==> src/rtl/guess_game_pkg.sv <==
// rtl/guess_game_pkg.sv - shared state codes and field widths for the guessing game
package guess_game_pkg;

   localparam int LVL_W = 3;
   localparam int SEC_W = 4;
   localparam int TRY_W = 3;

   typedef logic [3:0] state_t;

   localparam state_t S_IDLE    = 4'd0;
   localparam state_t S_GREET   = 4'd1;
   localparam state_t S_LOAD    = 4'd2;
   localparam state_t S_PLAY    = 4'd3;
   localparam state_t S_JUDGE   = 4'd4;
   localparam state_t S_PASS    = 4'd5;
   localparam state_t S_FAIL    = 4'd6;
   localparam state_t S_VICTORY = 4'd7;

endpackage

==> src/rtl/guess_game_ctrl_level_timer.sv <==
// rtl/guess_game_ctrl_level_timer.sv - per-level seconds countdown
// Loadable down-counter; a tick decrements it, saturating at zero.
module level_timer
   import guess_game_pkg::*;
#(
   parameter int W = SEC_W
) (
   input  logic         clk,
   input  logic         rst,
   input  logic         i_load,
   input  logic [W-1:0] i_load_val,
   input  logic         i_tick,
   output logic [W-1:0] o_count,
   output logic         o_zero
);

   logic [W-1:0] r_count;

   always_ff @(posedge clk or posedge rst) begin
      if (rst) begin
         r_count <= '0;
      end else if (i_load) begin
         r_count <= i_load_val;
      end else if (i_tick && (r_count != '0)) begin
         r_count <= r_count - W'(1);
      end
   end

   assign o_count = r_count;
   assign o_zero  = (r_count == '0);

endmodule

==> src/rtl/guess_game_ctrl.sv <==
// rtl/guess_game_ctrl.sv - multi-level number-guessing game controller
// Round sequencing, tries/hint tracking and target latch; countdown lives in level_timer.
module guess_game_ctrl
   import guess_game_pkg::*;
#(
   parameter int NUM_LEVELS = 3,
   parameter int BASE_BITS  = 5,
   parameter int GUESS_W    = 7,
   parameter int LEVEL_SECS = 9,
   parameter int MAX_TRIES  = 3
) (
   input  logic               clk,
   input  logic               rst,
   input  logic               enable,
   input  logic               start,
   input  logic               restart,
   input  logic               tick,
   input  logic [GUESS_W-1:0] guess,
   input  logic [GUESS_W-1:0] rand_num,
   output logic               rand_load,
   output logic [3:0]         state,
   output logic [LVL_W-1:0]   level,
   output logic [SEC_W-1:0]   secs_left,
   output logic [TRY_W-1:0]   tries_left,
   output logic               hint_hi,
   output logic               hint_lo,
   output logic               win,
   output logic               fail,
   output logic               beep_req
);

   localparam logic [7:0] BASE_SHIFT = 8'(BASE_BITS);

   state_t             r_state;
   state_t             w_next;
   logic               r_entry;
   logic [LVL_W-1:0]   r_level;
   logic [TRY_W-1:0]   r_tries;
   logic [GUESS_W-1:0] r_target;
   logic [GUESS_W-1:0] r_guess;
   logic               r_hint_hi;
   logic               r_hint_lo;

   logic [SEC_W-1:0]   w_secs;
   logic               w_secs_zero;
   logic               w_timer_load;
   logic               w_timer_dec;
   logic [GUESS_W-1:0] w_mask;
   logic [GUESS_W-1:0] w_guess_m;
   logic               w_match;
   logic               w_last_level;
   logic               w_last_sec;
   logic               w_last_try;

   // Active width grows by one switch bit per level.
   assign w_mask       = ~({GUESS_W{1'b1}} << (BASE_SHIFT + 8'(r_level)));
   assign w_guess_m    = r_guess & w_mask;
   assign w_match      = (w_guess_m == r_target);
   assign w_last_level = (r_level == LVL_W'(NUM_LEVELS - 1));
   assign w_last_sec   = w_secs_zero || (w_secs == SEC_W'(1));
   assign w_last_try   = (r_tries == TRY_W'(1));

   // Start and restart both outrank the tick, so the timer freezes on those cycles.
   assign w_timer_load = enable && (r_state == S_LOAD);
   assign w_timer_dec  = enable && (r_state == S_PLAY) && tick && !restart && !start;

   level_timer #(
      .W (SEC_W)
   ) u_level_timer (
      .clk        (clk),
      .rst        (rst),
      .i_load     (w_timer_load),
      .i_load_val (SEC_W'(LEVEL_SECS)),
      .i_tick     (w_timer_dec),
      .o_count    (w_secs),
      .o_zero     (w_secs_zero)
   );

   always_ff @(posedge clk or posedge rst) begin
      if (rst) begin
         r_state <= S_IDLE;
         r_entry <= 1'b0;
      end else begin
         r_state <= w_next;
         r_entry <= (w_next != r_state);
      end
   end

   always_comb begin
      w_next = r_state;
      if (!enable) begin
         w_next = S_IDLE;
      end else begin
         case (r_state)
            S_IDLE:  w_next = S_GREET;
            S_GREET: if (restart) w_next = S_LOAD;
            S_LOAD:  w_next = S_PLAY;
            S_PLAY: begin
               if (restart)                 w_next = S_LOAD;
               else if (start)              w_next = S_JUDGE;
               else if (tick && w_last_sec) w_next = S_FAIL;
            end
            S_JUDGE: begin
               if (w_match)         w_next = w_last_level ? S_VICTORY : S_PASS;
               else if (w_last_try) w_next = S_FAIL;
               else                 w_next = S_PLAY;
            end
            S_PASS:    w_next = S_LOAD;
            S_FAIL:    if (restart) w_next = S_LOAD;
            S_VICTORY: if (restart) w_next = S_LOAD;
            default:   w_next = S_IDLE;
         endcase
      end
   end

   always_comb begin
      rand_load = 1'b0;
      win       = 1'b0;
      fail      = 1'b0;
      beep_req  = 1'b0;
      case (r_state)
         S_LOAD:    rand_load = 1'b1;
         S_PASS:    beep_req  = r_entry;
         S_FAIL: begin
            fail     = 1'b1;
            beep_req = r_entry;
         end
         S_VICTORY: begin
            win      = 1'b1;
            beep_req = r_entry;
         end
         default: ;
      endcase
   end

   always_ff @(posedge clk or posedge rst) begin
      if (rst) begin
         r_level   <= '0;
         r_tries   <= '0;
         r_target  <= '0;
         r_guess   <= '0;
         r_hint_hi <= 1'b0;
         r_hint_lo <= 1'b0;
      end else if (enable) begin
         case (r_state)
            S_GREET, S_FAIL, S_VICTORY: begin
               if (restart) r_level <= '0;
            end
            S_PLAY: begin
               if (restart)    r_level <= '0;
               else if (start) r_guess <= guess;
            end
            S_LOAD: begin
               r_target  <= rand_num & w_mask;
               r_tries   <= TRY_W'(MAX_TRIES);
               r_hint_hi <= 1'b0;
               r_hint_lo <= 1'b0;
            end
            S_JUDGE: begin
               if (!w_match) begin
                  r_hint_hi <= (w_guess_m > r_target);
                  r_hint_lo <= (w_guess_m < r_target);
                  r_tries   <= r_tries - TRY_W'(1);
               end
            end
            S_PASS:  r_level <= r_level + LVL_W'(1);
            default: ;
         endcase
      end
   end

   assign state      = r_state;
   assign level      = r_level;
   assign secs_left  = w_secs;
   assign tries_left = r_tries;
   assign hint_hi    = r_hint_hi;
   assign hint_lo    = r_hint_lo;

endmodule
==> config.mk <==
export PLATFORM = asap7
export DESIGN_NAME = guess_game_ctrl
export DESIGN_NICKNAME = d
export VERILOG_FILES = /design/src/rtl/guess_game_pkg.sv /design/src/rtl/guess_game_ctrl_level_timer.sv /design/src/rtl/guess_game_ctrl.sv
export SDC_FILE = /design/constraint.sdc
export NUM_CORES = 1
export LEC_CHECK = 0
export BUFFER_PORTS_ARGS = -buffer_cell BUFx3_ASAP7_75t_R
export CAP_MARGIN = 20
export CORE_MARGIN = 1
export CORE_UTILIZATION = 40
export CORNER = BC
export CTS_CLUSTER_SIZE = 28
export DETAILED_ROUTE_END_ITERATION = 10
export SLEW_MARGIN = 20
export SYNTH_ARGS = -nofsm -noshare
export SYNTH_HDL_FRONTEND = slang
export SYNTH_SLANG_ARGS = --single-unit
==> constraint.sdc <==
# times in ps, capacitances in fF
create_clock -name clk -period 280 [get_ports clk]
set_input_delay 56 -clock clk [delete_from_list [all_inputs] [get_ports clk]]
set_output_delay 56 -clock clk [all_outputs]
set_load 0.5 [all_outputs]
==> results.md, run 1 <==
* Status: finished, final reports clean
* Cell Pwr Density at 20090 nW/um2
* Synth warn at 1
* Largest net degree at the start of global routing at 31
* Req. time, crit path at 224 ps
* Synth Register Bits at 30
* Place WS at 62.58 ps
* P_leak at 18.71 nW
* First-pass GRT wire length at 877 um
* Clock skew at 2.852 ps
* Syn Area/Cell at 0.1350 um2
* Setup TNS at 0 ps
* CTS sink count at 30
* Crit path arrival time at 168 ps
* I/O pins at 40
* Core Region at 67.36 um2
* Final hold vios at 0
* HP Start: guess[5]
* Peak VDD IR at 3.731 mV
* Number of global-route vias before repair at 1915
* Post-route ant nets at 0
* Final Cell Area at 34.02 um2
* Fmax at 4467 MHz
* Share of post-route cells with drive strength above 1 at 38.75%
* Total gr overflow at 0
* Seq/Total Area, Yosys at 40.69%
* Drt first-iter violations at 48
* Fin crit share at 79.95%
* Register clock-pin slew on the reported worst setup and hold paths at 21 ps
* Placer Congestion at 0.5569
* Detailed placement HPWL at 404.9 um
* Initial core utilization at 41.49%
* Final core utilization at 50.50%
* Worst Path Max Fanout at 10
* # Max-Cap Violations at 0
* Placed Instance Area at 33.17 um2
* Htree depth at 2
* Wirelength per Cell at 1.619 um
* Reg2reg start: state[1]$_DFF_PP0_
* CTS Hold Bufs at 0
* Hold WS at 30.00 ps
* Die W at 10.36 um
* Most frequent cells in the layout: BUFx3, DFFASRHQNx1, TIEHIx1
* WL final at 536 um
* Post-route minimum period at 223.9 ps
* Drt first pass iters at 3
* Antenna Cells at 0
* Nets at 290
* Max Slew Vio Count at 0
* Setup bufs post-CTS at 0
* Syn Std Cell Area at 27.95 um2
* # port buffers at 38
* Worst-Margin Slew at 188.7 ps
* Cts bufs inserted at 5
* Worst-Skew Late Latency at 36 ps
* RSZ-0062 raised after global routing: no
* Syn-to-layout area delta at 21.70%
* Crit path launch type: flop
* Die height at 10.36 um
* Via density at 6.139
* Final worst setup slack at 56.14 ps
* Clock tree buffer depth at 2
* Design Power at 0.6832 mW
* Die ar. at 107.3 um2
* Most common cell after layout, fill and taps aside: BUFx3
* Slew margin rel. at 41.03%
* Overall routing resource usage at 6.330%
* Netlist cell types at 39
* Cell Count, Final, Fillers Out at 331
* Cell count after synthesis at 207
* Critical Path Sink Type: output port
* Placed insts at 323
* Worst hold path type: in2reg
* # DRC at 0
* CTS root buffer: BUFx2
* Via Count at 2032
* CTS tree: done
* Num rows at 30
* Post-CTS sizing at 0
* CP startpoint: state[2]$_DFF_PP0_
* Critical path class: reg2out
* Final setup vio count at 0
-- synth_stat cells --
cell	number	share of area (%)
NAND3x1	2	1.1
XOR2x1	1	0.63
XOR2x2	2	1.1
AO22x1	2	0.94
OA22x2	1	0.52
BUFx2	5	1.3
AND3x1	12	3.8
OR2x2	11	3.4
BUFx3	1	0.31
AO21x2	1	0.37
NOR2x1	6	1.9
AND2x2	10	3.1
TIELOx1	1	0.16
OA21x2	18	6.6
OR4x2	1	0.42
OR3x1	7	2.2
AND5x1	2	0.83
AO31x2	1	0.83
XNOR2x1	1	0.63
XNOR2x2	4	2.3
AND4x1	2	0.73
AO21x1	13	4.1
OA211x2	6	2.5
DFFASRHQNx1	30	41
INVx3	1	0.26
BUFx6f	3	1.6
OR4x1	2	0.73
AO221x1	3	1.6
BUFx4f	2	0.83
INVx2	1	0.21
OA222x2	1	0.63
TIEHIx1	1	0.16
INVx4	1	0.31
OAI21x1	3	1.3
NAND2x1	17	5.3
AOI21x1	4	1.7
AO32x1	1	0.42
INVx1	26	4.1
OAI22x1	1	0.52
-- final cells by class --
type / count / area [um2]
clock buffers: 8 / 0.8456
fillers: 404 / 33.34
inverters: 29 / 1.356
multi-input cells: 135 / 14.01
flip-flops and latches: 30 / 11.37
well taps: 60 / 1.750
tie cells: 31 / 1.356
repair buffers: 38 / 3.324
-- cells by family after synthesis --
kind of cell	count (synthesis)	synth area share, %
buffers and inverters	40	8.868
other	2	0.3130
xor gates and xnor gates	8	4.695
AOI/OAI and AO/OA	55	21.86
DFF	30	40.69
and+or+nand+nor	72	23.58
-- per-layer routing --
layer | vias to the layer above | routed length (um) | track usage, %
M1 | 785 | - | -
M2 | 1117 | 229 | 14.73
M3 | 99 | 241 | 11.48
M4 | 31 | 38 | 2.417
M5 | 0 | 27 | 2.553
M6 | 0 | 0 | 0
M7 | - | 0 | 0
-- registers in the layout (all words and copies together), names as in the netlist --
register and cells:
r_target 7, hint_lo 1, u_level_timer.o_count 4, hint_hi 1, level 3, tries_left 3
r_entry 1, r_guess 7, state 3
-- worst max-delay path: stages (launching register included) --
cell and delay (ps):
DFFASRHQNx1 69, INVx2 26, AND3x1 22, BUFx3 12
-- worst paths after layout --
| path | cells after the start | slack [ps] | to |
|---|---|---|---|
| max in group asynchronous | 2 | 187 | state[0]$_DFF_PP0_ |
| worst min register to register | 1 | 47 | r_target[5]$_DFFE_PP0P_ |
| worst max register to register | 6 | 59 | u_level_timer.o_count[2]$_DFFE_PP0P_ |
| worst max-delay path | 3 | 56 | beep_req |
| worst min-delay path | 2 | 30 | r_guess[5]$_DFFE_PP0P_ |
| min in group asynchronous | 2 | 65 | r_guess[0]$_DFFE_PP0P_ |
-- power by group --
group          internal, mW  switching [mW]  leakage (nW)
logic                 0.171           0.118          14.6
registers             0.207          0.0625          3.51
clock network        0.0684          0.0559         0.641
total                 0.447           0.236          18.7
Note: power is estimated with default switching activity, not from simulation.
==> run 2: changes to the inputs <==
==> constraint.sdc (replaced) <==
# times in ps, capacitances in fF
create_clock -name clk -period 230 [get_ports clk]
set_input_delay 46 -clock clk [delete_from_list [all_inputs] [get_ports clk]]
set_output_delay 46 -clock clk [all_outputs]
set_load 0.5 [all_outputs]
==> run 2 against run 1 <==
Net effect: design area up 2.1%; critical path depth rose by 3; worst setup slack got worse by 41 ps; critical path type is now reg2reg; first-iteration DRC count is 46% lower; largest power group unchanged.
==> results.md, run 2 (synthesis gave the netlist of run 1 again) <==
* Nets at 300 (was 290)
* Total gr overflow at 0 (unchanged)
* First-pass GRT wire length at 900 um (was 877 um)
* CP startpoint: state[0]$_DFF_PP0_ (was state[2]$_DFF_PP0_)
* Share of post-route cells with drive strength above 1 at 40.93% (was 38.75%)
* Fin crit share at 93.30%
* Most frequent cells in the layout: BUFx3, DFFASRHQNx1, TIEHIx1 (unchanged)
* Crit path arrival time at 241 ps (was 168 ps)
* Overall routing resource usage at 6.482% (was 6.330%)
* Register clock-pin slew on the reported worst setup and hold paths at 24 ps (was 21 ps)
* Critical path endpoint: u_level_timer.o_count[2]$_DFFE_PP0P_ (was beep_req)
* Wirelength per Cell at 1.636 um (was 1.619 um)
* Die ar. at 107.3 um2 (unchanged)
* Req. time, crit path at 257 ps (was 224 ps)
* Worst Path Max Fanout at 7 (was 10)
* RSZ-0062 raised after global routing: no (unchanged)
* Max Slew Vio Count at 0 (unchanged)
* Num rows at 30 (unchanged)
* Cell Pwr Density at 23900 nW/um2 (was 20090 nW/um2)
* Detailed placement HPWL at 421.9 um (was 404.9 um)
* CTS root buffer: BUFx2 (unchanged)
* Setup bufs post-CTS at 0 (unchanged)
* Post-route minimum period at 214.6 ps
* Hold WS at 18.70 ps (was 30.00 ps)
* Initial core utilization at 41.49% (unchanged)
* Drt first pass iters at 3 (unchanged)
* Most common cell after layout, fill and taps aside: BUFx3 (unchanged)
* Via density at 6.103 (was 6.139)
* Antenna Cells at 0 (unchanged)
* Clock tree buffer depth at 2 (unchanged)
* Peak VDD IR at 4.989 mV (was 3.731 mV)
* Final core utilization at 51.56% (was 50.50%)
* Die W at 10.36 um (unchanged)
* Post-route ant nets at 0 (unchanged)
* Final hold vios at 0 (unchanged)
* Final worst setup slack at 15.40 ps (was 56.14 ps)
* Status: finished, final reports clean (unchanged)
* P_leak at 19.53 nW (was 18.71 nW)
* Placer Congestion at 0.5302 (was 0.5569)
* Largest net degree at the start of global routing at 31 (unchanged)
* CTS sink count at 30 (unchanged)
* # DRC at 0 (unchanged)
* Post-CTS sizing at 0 (unchanged)
* CTS Hold Bufs at 0 (unchanged)
* Crit path launch type: flop (unchanged)
* Worst hold path type: in2reg (unchanged)
* Worst-Margin Slew at 95.79 ps (was 188.7 ps)
* CTS tree: done (unchanged)
* I/O pins at 40 (unchanged)
* Number of global-route vias before repair at 1973 (was 1915)
* Critical Path Sink Type: flop (was output port)
* Reg2reg start: state[0]$_DFF_PP0_ (was state[1]$_DFF_PP0_)
* Core Region at 67.36 um2 (unchanged)
* Worst reg2reg setup slack at 15 ps (was 59 ps)
* Place WS at 18.60 ps (was 62.58 ps)
* Setup TNS at 0 ps (unchanged)
* Slew margin rel. at 70.06% (was 41.03%)
* WL final at 558 um (was 536 um)
* Worst-Skew Late Latency at 38 ps (was 36 ps)
* Final setup vio count at 0 (unchanged)
* HP Start: guess[0] (was guess[5])
* Fmax at 4660 MHz
* Clock skew at 3.295 ps (was 2.852 ps)
* Critical path class: reg2reg (was reg2out)
* Die height at 10.36 um (unchanged)
* # Max-Cap Violations at 0 (unchanged)
* Placed Instance Area at 34.04 um2 (was 33.17 um2)
* Drt first-iter violations at 26 (was 48)
* Reg2reg path depth at 6 (unchanged)
* Cts bufs inserted at 5 (unchanged)
* Final Cell Area at 34.73 um2 (was 34.02 um2)
* Critical R2R Capture: u_level_timer.o_count[2]$_DFFE_PP0P_ (unchanged)
* Htree depth at 2 (unchanged)
* Via Count at 2081 (was 2032)
* Syn-to-layout area delta at 24.26% (was 21.70%)
* # port buffers at 38 (unchanged)
run 2: where the power goes:
part	internal [mW]	switching, mW
combinational	0.224	0.165
clock	0.0534	0.0747
sequential	0.252	0.0603
total	0.530	0.300
run 2: layer usage:
metal / vias up / wire length [um] / global-route usage [%]
M7: - / 0 / 0
M6: 0 / 0 / 0
M5: 0 / 27 / 2.631
M4: 31 / 42 / 2.529
M3: 89 / 260 / 12.02
M2: 1157 / 228 / 14.71
M1: 804 / - / -
run 2: final cells by class:
cell class                      count  area (um2)
Inverter                           29       1.356
Fill cell                         397       32.63
Timing Repair Buffer               48       4.199
Tie cell                           31       1.356
Tap cell                           60       1.750
Multi-Input combinational cell    135       14.01
Sequential cell                    30       11.37
Clock inverter                      2      0.1458
Clock buffer                        6      0.5395
run 2: worst min path at each step:
stage | end | depth (start not counted)
after floorplan | r_target[5]$_DFFE_PP0P_ | 1
after global placement | r_target[5]$_DFFE_PP0P_ | 1
after detailed placement | r_target[5]$_DFFE_PP0P_ | 1
after CTS | r_guess[0]$_DFFE_PP0P_ | 2
after global routing | r_guess[0]$_DFFE_PP0P_ | 2
final | r_guess[0]$_DFFE_PP0P_ | 2
run 2: stage by stage:
step,std cells,power [mW]
6_report,341,0.8300
5_1_grt,341,0.8617
4_1_cts,341,0.8352
3_5_place_dp,333,0.7076
3_3_place_gp,333,0.7065
2_1_floorplan,236,0.6413
run 2: critical path, stage by stage (launching register included):
cell and delay, ps:
DFFASRHQNx1 63, INVx3 17, AND4x1 25, AND5x1 35
AND3x1 25, XNOR2x2 23, AND2x2 14
